<file path="config.mk">
export PLATFORM = asap7
export DESIGN_NAME = secure_word_tx
export DESIGN_NICKNAME = d
export VERILOG_FILES = /design/src/rtl/secure_word_tx.sv
export SDC_FILE = /design/constraint.sdc
export NUM_CORES = 1
export LEC_CHECK = 0
export BUFFER_PORTS_ARGS = -buffer_cell BUFx2_ASAP7_75t_R
export CAP_MARGIN = 10
export CORE_UTILIZATION = 41
export CORNER = BC
export CTS_CLUSTER_DIAMETER = 5
export CTS_CLUSTER_SIZE = 16
export DETAILED_ROUTE_END_ITERATION = 6
export GPL_ROUTABILITY_DRIVEN = 0
export SYNTH_ARGS = -nofsm -noshare
export SYNTH_HDL_FRONTEND = slang
export SYNTH_SLANG_ARGS = --single-unit
</file>
<file path="constraint.sdc">
# times in ps, capacitances in fF
create_clock -name clk -period 325 [get_ports clk]
set_clock_uncertainty 5 [all_clocks]
set_input_delay 65 -clock clk [delete_from_list [all_inputs] [get_ports clk]]
set_output_delay 65 -clock clk [all_outputs]
set_load 5 [all_outputs]
</file>
<file path="src/rtl/secure_word_tx.sv">
// Initiator for the lock-and-sort receiver: sends the password, then one data word,
// each framed as setup / confirm pulse / gap, and watches the receiver for lockout.
module secure_word_tx #(
    parameter logic [3:0]  PASSWORD     = 4'b1101,
    parameter int unsigned SETUP_CYCLES = 1,
    parameter int unsigned PULSE_CYCLES = 1,
    parameter int unsigned GAP_CYCLES   = 1,
    parameter logic [2:0]  LOCK_STATE   = 3'b111
) (
    input  logic       clk,
    input  logic       reset,
    input  logic       req,
    input  logic [3:0] tx_data,
    input  logic [2:0] rx_state,
    input  logic       err_clear,
    output logic [3:0] pass_data,
    output logic       confirm,
    output logic       enable,
    output logic       busy,
    output logic       done,
    output logic       lock_err
);

    typedef enum logic [3:0] {
        IDLE,
        PW_SETUP,
        PW_CONF,
        PW_GAP,
        D_SETUP,
        D_CONF,
        D_GAP,
        DONE,
        ERR
    } state_t;

    // A zero-length phase behaves like a single cycle.
    localparam logic [7:0] SETUP_LAST = (SETUP_CYCLES <= 1) ? 8'd0 : 8'(SETUP_CYCLES - 1);
    localparam logic [7:0] PULSE_LAST = (PULSE_CYCLES <= 1) ? 8'd0 : 8'(PULSE_CYCLES - 1);
    localparam logic [7:0] GAP_LAST   = (GAP_CYCLES   <= 1) ? 8'd0 : 8'(GAP_CYCLES   - 1);

    state_t     state;
    state_t     state_next;
    logic [7:0] cnt;
    logic [7:0] cnt_next;
    logic [7:0] last_val;
    logic [3:0] data_reg;
    logic       at_last;
    logic       locked;

    assign locked = (rx_state == LOCK_STATE);

    always_comb begin
        case (state)
            PW_SETUP, D_SETUP: last_val = SETUP_LAST;
            PW_CONF,  D_CONF:  last_val = PULSE_LAST;
            PW_GAP,   D_GAP:   last_val = GAP_LAST;
            default:           last_val = 8'd0;
        endcase
    end

    assign at_last = (cnt == last_val);

    // The counter restarts at zero whenever a new state is entered.
    always_comb begin
        state_next = state;
        cnt_next   = 8'd0;
        case (state)
            IDLE: begin
                if (req) state_next = PW_SETUP;
            end
            PW_SETUP: begin
                if (at_last) state_next = PW_CONF;
                else         cnt_next   = cnt + 8'd1;
            end
            PW_CONF: begin
                if (at_last) state_next = PW_GAP;
                else         cnt_next   = cnt + 8'd1;
            end
            PW_GAP: begin
                if (at_last) state_next = locked ? ERR : D_SETUP;
                else         cnt_next   = cnt + 8'd1;
            end
            D_SETUP: begin
                if (at_last) state_next = D_CONF;
                else         cnt_next   = cnt + 8'd1;
            end
            D_CONF: begin
                if (at_last) state_next = D_GAP;
                else         cnt_next   = cnt + 8'd1;
            end
            D_GAP: begin
                if (at_last) state_next = locked ? ERR : DONE;
                else         cnt_next   = cnt + 8'd1;
            end
            DONE: begin
                state_next = IDLE;
            end
            ERR: begin
                if (err_clear) state_next = IDLE;
            end
            default: begin
                state_next = IDLE;
            end
        endcase
    end

    // Outputs are decoded from the upcoming state so they line up with it while staying registered.
    always_ff @(posedge clk or negedge reset) begin
        if (!reset) begin
            state     <= IDLE;
            cnt       <= 8'd0;
            data_reg  <= 4'd0;
            pass_data <= 4'd0;
            confirm   <= 1'b0;
            enable    <= 1'b0;
            busy      <= 1'b0;
            done      <= 1'b0;
            lock_err  <= 1'b0;
        end else begin
            state <= state_next;
            cnt   <= cnt_next;
            if (state == IDLE && req) data_reg <= tx_data;

            case (state_next)
                PW_SETUP, PW_CONF, PW_GAP: pass_data <= PASSWORD;
                D_SETUP, D_CONF, D_GAP:    pass_data <= data_reg;
                default:                   pass_data <= pass_data;
            endcase

            confirm  <= (state_next == PW_CONF) || (state_next == D_CONF);
            enable   <= (state_next inside {PW_SETUP, PW_CONF, PW_GAP, D_SETUP, D_CONF, D_GAP});
            busy     <= (state_next inside {PW_SETUP, PW_CONF, PW_GAP, D_SETUP, D_CONF, D_GAP});
            done     <= (state_next == DONE);
            lock_err <= (state_next == ERR);
        end
    end

endmodule

</file>
==> results of run 1 <==
## worst min path at each step
stage            startpoint      endpoint  slack (ps)
2_1_floorplan  pass_data[1]  pass_data[1]          39
3_3_place_gp   pass_data[1]  pass_data[1]          41
3_5_place_dp   pass_data[1]  pass_data[1]          40
4_1_cts               reset        cnt[4]          31
5_1_grt               reset        cnt[6]          29
6_report              reset        cnt[6]          30
## power breakdown
part / switching, mW / total [mW] / leakage, nW / internal, mW
combinational: 0.149 / 0.284 / 7.20 / 0.136
clock: 0.0338 / 0.0673 / 0.359 / 0.0336
sequential: 0.0242 / 0.155 / 2.53 / 0.131
total: 0.207 / 0.507 / 10.1 / 0.300
## metal layers
metal,share of wire,global-route usage,up-vias
M1,-,-,450
M2,0.39,0.118,646
M3,0.49,0.105,60
M4,0.074,0.0163,18
M5,0.037,0.0165,0
M6,0,0,0
M7,0,0,-
## worst reg2reg max path: stages, from the launching register on
cell,delay (ps)
DFFASRHQNx1,65
AND3x2,29
AND3x1,43
OR2x2,25
OA31x2,28
AO21x2,22
AO221x2,24
## cell families after synthesis
| logic type | Yosys count | synth area share |
|---|---|---|
| XOR/XNOR | 4 | 0.0355 |
| buffers and inverters | 20 | 0.0606 |
| adder cells (fa/ha/maj) | 1 | 0.00727 |
| AO/OA/AOI/OAI | 21 | 0.146 |
| AND/OR/NAND/NOR | 46 | 0.265 |
| flip-flops | 23 | 0.483 |
| other | 1 | 0.00242 |
## layout by cell type, fill, tap and decap left out
cell type,count
AO221x2,3
AOI221x1,1
AND3x2,1
AND4x2,2
OA31x2,1
AND5x2,1
NOR2x1,6
AO21x1,6
OR2x2,4
AND2x4,1
XOR2x2,4
TIEHIx1,23
NAND2x1,7
OA211x2,3
AO32x1,1
NOR2x2,1
OA21x2,1
NAND2x2,1
INVx1,16
AOI211x1,1
AND2x2,5
NAND3x1,1
BUFx2,22
MAJx2,1
AO221x1,1
DFFASRHQNx1,23
AO21x2,2
AND5x1,1
OAI21x1,1
AND3x1,11
NAND3x2,1
BUFx12,1
OR3x1,3
## cell type report
cell class,count,area (µm²),area share
flip-flops and latches,23,8.72,0.399
clock buffers,4,0.452,0.0207
tie cells,23,1.01,0.0460
inverters,16,0.700,0.0320
multi-input cells,72,8.19,0.375
well taps,48,1.40,0.0640
repair buffers,19,1.39,0.0634
## through the flow
stage                util  instance area, µm²
finish              0.512                21.9
CTS                 0.512                21.9
global route        0.512                21.9
global placement    0.501                21.4
detailed placement  0.501                21.4
floorplan               -                19.0
==> impl_metrics.json, run 1 <==
{
  "critPathRequiredTime_ps": 344,
  "cts_buffers": 3,
  "ir_drop_mv": 3.79,
  "slew_violations": 0,
  "drc": 0,
  "wire_per_inst_um": 1.46,
  "reg2reg_from": "state[0]",
  "drv_cap": 0,
  "synth.most_common_cell": "DFFASRHQNx1",
  "grt-ovfl-total": 0,
  "path_max_fanout": 10,
  "fmax_mhz": 3930,
  "finalCritPeriodShare": 0.782,
  "synthTopCellsByCount": "DFFASRHQNx1 (23), INVx1 (16), AND3x1 (11)",
  "drt-total-wl_um": 299,
  "grt_usage": 0.0527,
  "drtPass1Iterations": 3,
  "grt_pass1_wl_um": 517,
  "p_leak_nw": 10.1,
  "fin_hold_ws_ps": 29.6,
  "synth_warnings": 1,
  "critical_path_depth": 6,
  "place_worst_setup_slack_ps": 76.6,
  "hold_violations": 0,
  "cp-endpoint": "pass_data[0]",
  "fp.dieW_um": 8.64,
  "r2r_setup_slack_ps": 71,
  "max-slew-margin-rel": 0.748,
  "clk_latency_ps": 36,
  "max_stage_delay_ps": 65,
  "synth_area_leader_cell": "DFFASRHQNx1",
  "cts_tree": "built",
  "async_flop_share": 1.00,
  "grt_pass1_vias": 1131,
  "ctsRootBufferMaster": "BUFx2",
  "reg2regPathDepth": 6,
  "arrival_ps": 273,
  "vias": 1174,
  "ys_ff_latch": 23,
  "tightest_slew_ps": 80.6,
  "place_hpwl_um": 226,
  "crit_chain": "AND3x2 > AND3x1 > OR2x2 > OA31x2 > AO21x2 > AO221x2",
  "synthTopCellsByArea": "DFFASRHQNx1 (48%), AND3x1 (5.3%), INVx1 (3.9%), XOR2x2 (3.6%), NAND2x1 (3.4%)",
  "coreArea_um2": 42.7,
  "wl_m4_um": 22,
  "setup_viol": 0,
  "tns_ps": 0,
  "synthesis.area_um2": 18.1,
  "crit_buf_inv": 0,
  "drive_gt1_frac": 0.350,
  "power_density_nw_per_um2": 23200,
  "viasPerCell": 5.73,
  "drt_iter0_drc": 57,
  "portBuffers": 19,
  "hold_class": "in -> async",
  "outcome": "finished clean",
  "synth_cell_type_count": 34,
  "synth_seq_area_share": 0.483,
  "final.fill_count": 238,
  "htreeDepth": 1,
  "crit_family": "simple AND/OR/NAND/NOR gates",
  "rsz0062_at_grt": "no",
  "place_inst": 201,
  "finalPower_mw": 0.507,
  "clock_sinks": 23,
  "synthFlopType": "DFFASRHQNx1",
  "crit_slowest_cell": "DFFASRHQNx1",
  "crit_start": "state[0]",
  "nNetsFinal": 169,
  "syn_area_per_cell_um2": 0.156,
  "largest_register_ffs": 8,
  "postCtsSetupBuffers": 0,
  "setup_slack_ps": 70.8,
  "period_needed_ps": 254,
  "die_area_um2": 74.6,
  "critPathCaptureType": "flip-flop",
  "cts_hold_buf": 0,
  "clk_path_buf_depth": 2,
  "synthCells": 116,
  "chipHeight_um": 8.64,
  "clkTransAtPathRegs_ps": 30,
  "final_cells": 205,
  "grt_max_degree": 24,
  "m3_length_um": 147,
  "syn2layout_area_growth_pct": 21.1,
  "path_class": "reg -> reg",
  "start_kind": "flip-flop",
  "cts_resized": 0,
  "final_antenna_net_count": 0,
  "synth_top_area_frac": 0.483,
  "diodes": 0,
  "drt-m2-wl_um": 118,
  "ios": 20,
  "r2r-end": "pass_data[0]",
  "rows": 24,
  "initial_core_util": 0.423
}
No activity file was read; power rests on OpenSTA's default activity.
==> run 2, diff against run 1 <==
==> constraint.sdc (replaced) <==
# times in ps, capacitances in fF
create_clock -name clk -period 257 [get_ports clk]
set_clock_uncertainty 5 [all_clocks]
set_input_delay 51.4 -clock clk [delete_from_list [all_inputs] [get_ports clk]]
set_output_delay 51.4 -clock clk [all_outputs]
set_load 5 [all_outputs]
==> run 2 against run 1 <==
Compared with the run above: combinational power is 28% higher; sequential cell count unchanged; routed wire length shrank 2.7%; worst setup slack lost 52 ps; power is 23% higher.
==> impl_metrics.json, run 2 (synthesis results as in run 1) <==
{
  "wire_per_inst_um": 1.40,
  "grt_pass1_vias": 1112,
  "die_area_um2": 74.6,
  "clk_latency_ps": 36,
  "clock_sinks": 23,
  "max_stage_delay_ps": 55,
  "diodes": 0,
  "drv_cap": 0,
  "path_max_fanout": 6,
  "crit_slowest_cell": "DFFASRHQNx1",
  "hold_class": "in -> async",
  "use_m4": 0.0147,
  "initial_core_util": 0.423,
  "final_antenna_net_count": 0,
  "place_hpwl_um": 229,
  "clk_path_buf_depth": 2,
  "drive_gt1_frac": 0.363,
  "nNetsFinal": 172,
  "fmax_mhz": 4200,
  "arrival_ps": 256,
  "final_cell_mix": "DFFASRHQNx1 (23), TIEHIx1 (23), BUFx2 (23)",
  "drt_iter0_drc": 29,
  "top_usage_layer": "M2",
  "rsz0062_at_grt": "no",
  "chipHeight_um": 8.64,
  "slew_violations": 0,
  "cts_tree": "built",
  "p_leak_nw": 10.2,
  "start_kind": "flip-flop",
  "ir_drop_mv": 4.67,
  "path_class": "reg -> reg",
  "cts_hold_buf": 0,
  "hold_violations": 0,
  "vias": 1166,
  "cts_resized": 0,
  "ctsRootBufferMaster": "BUFx2",
  "m2_usage": 0.122,
  "grt_max_degree": 24,
  "ios": 20,
  "drc": 0,
  "fp.dieW_um": 8.64,
  "period_needed_ps": 238,
  "critPathRequiredTime_ps": 275,
  "grtUsagem3": 0.0977,
  "crit_chain": "AND4x2 > AND2x4 > AND5x2 > AO221x1 > OA211x2 > AO221x2",
  "r2r_setup_slack_ps": 19,
  "drt-total-wl_um": 291,
  "viasPerCell": 5.61,
  "setup_viol": 0,
  "grt_pass1_wl_um": 503,
  "placedInstanceArea_um2": 21.7,
  "max-slew-margin-rel": 0.765,
  "tns_ps": 0,
  "tightest_slew_ps": 75.3,
  "grt_usage": 0.0521,
  "final.fill_count": 258,
  "clkTransAtPathRegs_ps": 28,
  "grt-ovfl-total": 0,
  "fin_area_um2": 22.0,
  "coreArea_um2": 42.7,
  "finalCritPeriodShare": 0.926,
  "postCtsSetupBuffers": 0,
  "fin_hold_ws_ps": 16.1,
  "htreeDepth": 1,
  "cts_buffers": 3,
  "finalPower_mw": 0.623,
  "outcome": "finished clean",
  "syn2layout_area_growth_pct": 21.6,
  "critPathCaptureType": "flip-flop",
  "portBuffers": 19,
  "power_density_nw_per_um2": 28400,
  "largest_register_ffs": 8,
  "rows": 24,
  "drtPass1Iterations": 4
}
[run 2: layout make-up]
type / count / area [µm²] / area share
well taps: 48 / 1.40 / 0.0637
flip-flops and latches: 23 / 8.72 / 0.397
multi-input cells: 72 / 8.19 / 0.373
inverters: 16 / 0.700 / 0.0319
repair buffers: 22 / 1.65 / 0.0750
clock buffers: 4 / 0.292 / 0.0133
tie cells: 23 / 1.01 / 0.0458
[run 2: worst max-delay path: cells and delay by family, from the launching register on]
kind	cells	cell delay, ps
flops	1	55
compound gates	3	77
simple gates	3	87
[run 2: per-stage QoR]
stage	utilization	setup slack, ps	std cells
6_report	0.514	19.1	208
5_1_grt	0.514	14.4	208
4_1_cts	0.514	19.5	208
3_5_place_dp	0.508	23.7	204
3_3_place_gp	0.508	27.4	204
2_1_floorplan	-	25.4	138
[run 2: power breakdown]
group / total, mW / leakage, nW / switching [mW] / internal (mW)
logic: 0.364 / 7.51 / 0.185 / 0.179
registers: 0.197 / 2.53 / 0.0316 / 0.166
clock network: 0.0617 / 0.174 / 0.0408 / 0.0209
[run 2: path summary, 6_finish.rpt]
kind / end / start / cells after the start
setup / recovery: pass_data[0] / cnt[1] / 6
hold reg to reg: pass_data[1] / pass_data[1] / 1
hold / removal: cnt[5] / reset / 1
max in group asynchronous: data_reg[1] / reset / 1
setup reg to reg: pass_data[0] / cnt[1] / 6
min in group clk: data_reg[3] / tx_data[3] / 2
[run 2: layer usage]
layer / routed length (µm) / share of wire / vias up
M1: - / - / 456
M2: 124 / 0.43 / 632
M3: 134 / 0.46 / 60
M4: 19 / 0.065 / 18
M5: 12 / 0.041 / 0
M6: 0 / 0 / 0
M7: 0 / 0 / -
==> run 3, diff against run 2 <==
--- a/config.mk
+++ b/config.mk
@@ -7,12 +7,14 @@
 export LEC_CHECK = 0
 export BUFFER_PORTS_ARGS = -buffer_cell BUFx2_ASAP7_75t_R
 export CAP_MARGIN = 10
-export CORE_UTILIZATION = 41
+export CORE_UTILIZATION = 55
 export CORNER = BC
 export CTS_CLUSTER_DIAMETER = 5
 export CTS_CLUSTER_SIZE = 16
 export DETAILED_ROUTE_END_ITERATION = 6
 export GPL_ROUTABILITY_DRIVEN = 0
+export HOLD_SLACK_MARGIN = 15.0
+export PLACE_DENSITY = 0.78
 export SYNTH_ARGS = -nofsm -noshare
 export SYNTH_HDL_FRONTEND = slang
 export SYNTH_SLANG_ARGS = --single-unit
==> run 3 against run 2 <==
Compared with the run above: non-clock buffer count unchanged; utilization increased by 20 points; highest routed layer unchanged; largest cell class unchanged; hold slack improved by 0.85 ps; global-route usage up 0.98 points; maximum frequency shrank 0.25%; routed wire length decreased by 1.0%; via count is 1.5% higher; cell count decreased by 3.8%.
==> impl_metrics.json, run 3 (synthesis results as in run 1) <==
{
  "rsz0062_at_grt": "no",
  "cts_buffers": 3,
  "fmax_mhz": 4190,
  "max-slew-margin-rel": 0.774,
  "ios": 20,
  "tns_ps": 0,
  "drive_gt1_frac": 0.363,
  "viasPerCell": 5.92,
  "final_cell_mix": "DFFASRHQNx1 (23), TIEHIx1 (23), BUFx2 (23)",
  "syn2layout_area_growth_pct": 20.4,
  "drt-total-wl_um": 288,
  "htreeDepth": 1,
  "rows": 20,
  "crit_buf_inv": 0,
  "power.switching_mw": 0.255,
  "ctsRootBufferMaster": "BUFx2",
  "grtUsagem3": 0.116,
  "clkTransAtPathRegs_ps": 27,
  "cts_hold_buf": 0,
  "power.internal_mw": 0.365,
  "clock_sinks": 23,
  "final_antenna_net_count": 0,
  "grt_max_degree": 24,
  "finalCritPeriodShare": 0.928,
  "finalPower_mw": 0.621,
  "clk_path_buf_depth": 2,
  "start_kind": "flip-flop",
  "coreArea_um2": 30.6,
  "cts_tree": "built",
  "clk_latency_ps": 35,
  "m3_length_um": 143,
  "outcome": "finished clean",
  "drt_iter0_drc": 38,
  "nNetsFinal": 172,
  "pwr-share-seq": 0.319,
  "clkPwrFrac": 0.096,
  "diodes": 0,
  "reg2regPathDepth": 6,
  "drtPass1Iterations": 2,
  "chipHeight_um": 7.73,
  "portBuffers": 19,
  "grt_pass1_wl_um": 467,
  "hold_class": "in -> async",
  "slew_violations": 0,
  "crit_slowest_cell": "DFFASRHQNx1",
  "use_m4": 0.0238,
  "m2_usage": 0.146,
  "wire_per_inst_um": 1.44,
  "arrival_ps": 257,
  "grt_pass1_vias": 1052,
  "grt_usage": 0.0618,
  "drt-m2-wl_um": 112,
  "fp.dieW_um": 7.73,
  "vias": 1184,
  "path_max_fanout": 6,
  "initial_core_util": 0.590,
  "path_class": "reg -> reg",
  "swShare": 0.412,
  "critPathRequiredTime_ps": 275,
  "power_density_nw_per_um2": 28600,
  "tightest_slew_ps": 72.4,
  "largest_register_ffs": 8,
  "p_comb_frac": 0.585,
  "critical_path_depth": 6,
  "hold_violations": 0,
  "max_stage_delay_ps": 56,
  "crit_family": "simple AND/OR/NAND/NOR gates",
  "top_usage_layer": "M2",
  "period_needed_ps": 238,
  "crit_chain": "AND4x2 > AND2x4 > AND5x2 > AO221x1 > OA211x2 > AO221x2",
  "postCtsSetupBuffers": 0,
  "critPathCaptureType": "flip-flop",
  "setup_viol": 0,
  "drv_cap": 0,
  "place_hpwl_um": 230,
  "ir_drop_mv": 19.6,
  "p_leak_nw": 10.2,
  "wl_m4_um": 25,
  "grt-ovfl-total": 0,
  "die_area_um2": 59.7,
  "cts_resized": 0,
  "drc": 0
}
-- run 3: cell counts in the layout (fill, tap and decap cells not counted) --
Identical to the previous run, type by type.
-- run 3: layout make-up --
cell class / instances / area (µm²)
tap: 40 / 1.17
multi-input combinational: 72 / 8.19
tie: 23 / 1.01
timing repair buffer: 22 / 1.65
fill: 171 / 8.89
clock buffer: 4 / 0.292
inverter: 16 / 0.700
sequential: 23 / 8.72
-- run 3: path summary, 6_finish.rpt --
path | start | end | slack (ps)
setup / recovery | cnt[1] | pass_data[2] | 19
hold / removal | reset | cnt[0] | 17
setup reg to reg | cnt[1] | pass_data[2] | 19
hold reg to reg | pass_data[1] | pass_data[1] | 42
max in group asynchronous | reset | cnt[5] | 213
min in group clk | tx_data[3] | data_reg[3] | 21
-- run 3: per-stage QoR --
step           cell area, µm²  instances   util  worst slack [ps]  hold slack [ps]
2_1_floorplan            19.0        138      -              25.4             29.5
3_3_place_gp             21.4        196  0.700              28.1             41.2
3_5_place_dp             21.4        196  0.700              21.4             41.0
4_1_cts                  21.7        200  0.710              19.3             17.9
5_1_grt                  21.7        200  0.710              13.7             16.6
6_report                 21.7        200  0.710              18.5             16.9
-- run 3: metal layers --
metal / up-vias / part of all wire
M1: 456 / -
M2: 658 / 0.39
M3: 61 / 0.50
M4: 9 / 0.087
M5: 0 / 0.024
M6: 0 / 0
M7: - / 0
-- run 3: worst reg2reg max path: stages (launching register included) --
cell and delay [ps]:
DFFASRHQNx1 56, AND4x2 40, AND2x4 18, AND5x2 30
AO221x1 28, OA211x2 31, AO221x2 19
-- run 3: power groups by stage --
stage	Sequential [mW]	Combinational (mW)	Clock, mW
floorplan	0.192	0.331	0
global placement	0.201	0.358	0
detailed placement	0.201	0.364	0
CTS	0.198	0.364	0.0609
global route	0.200	0.378	0.0651
finish	0.198	0.363	0.0598
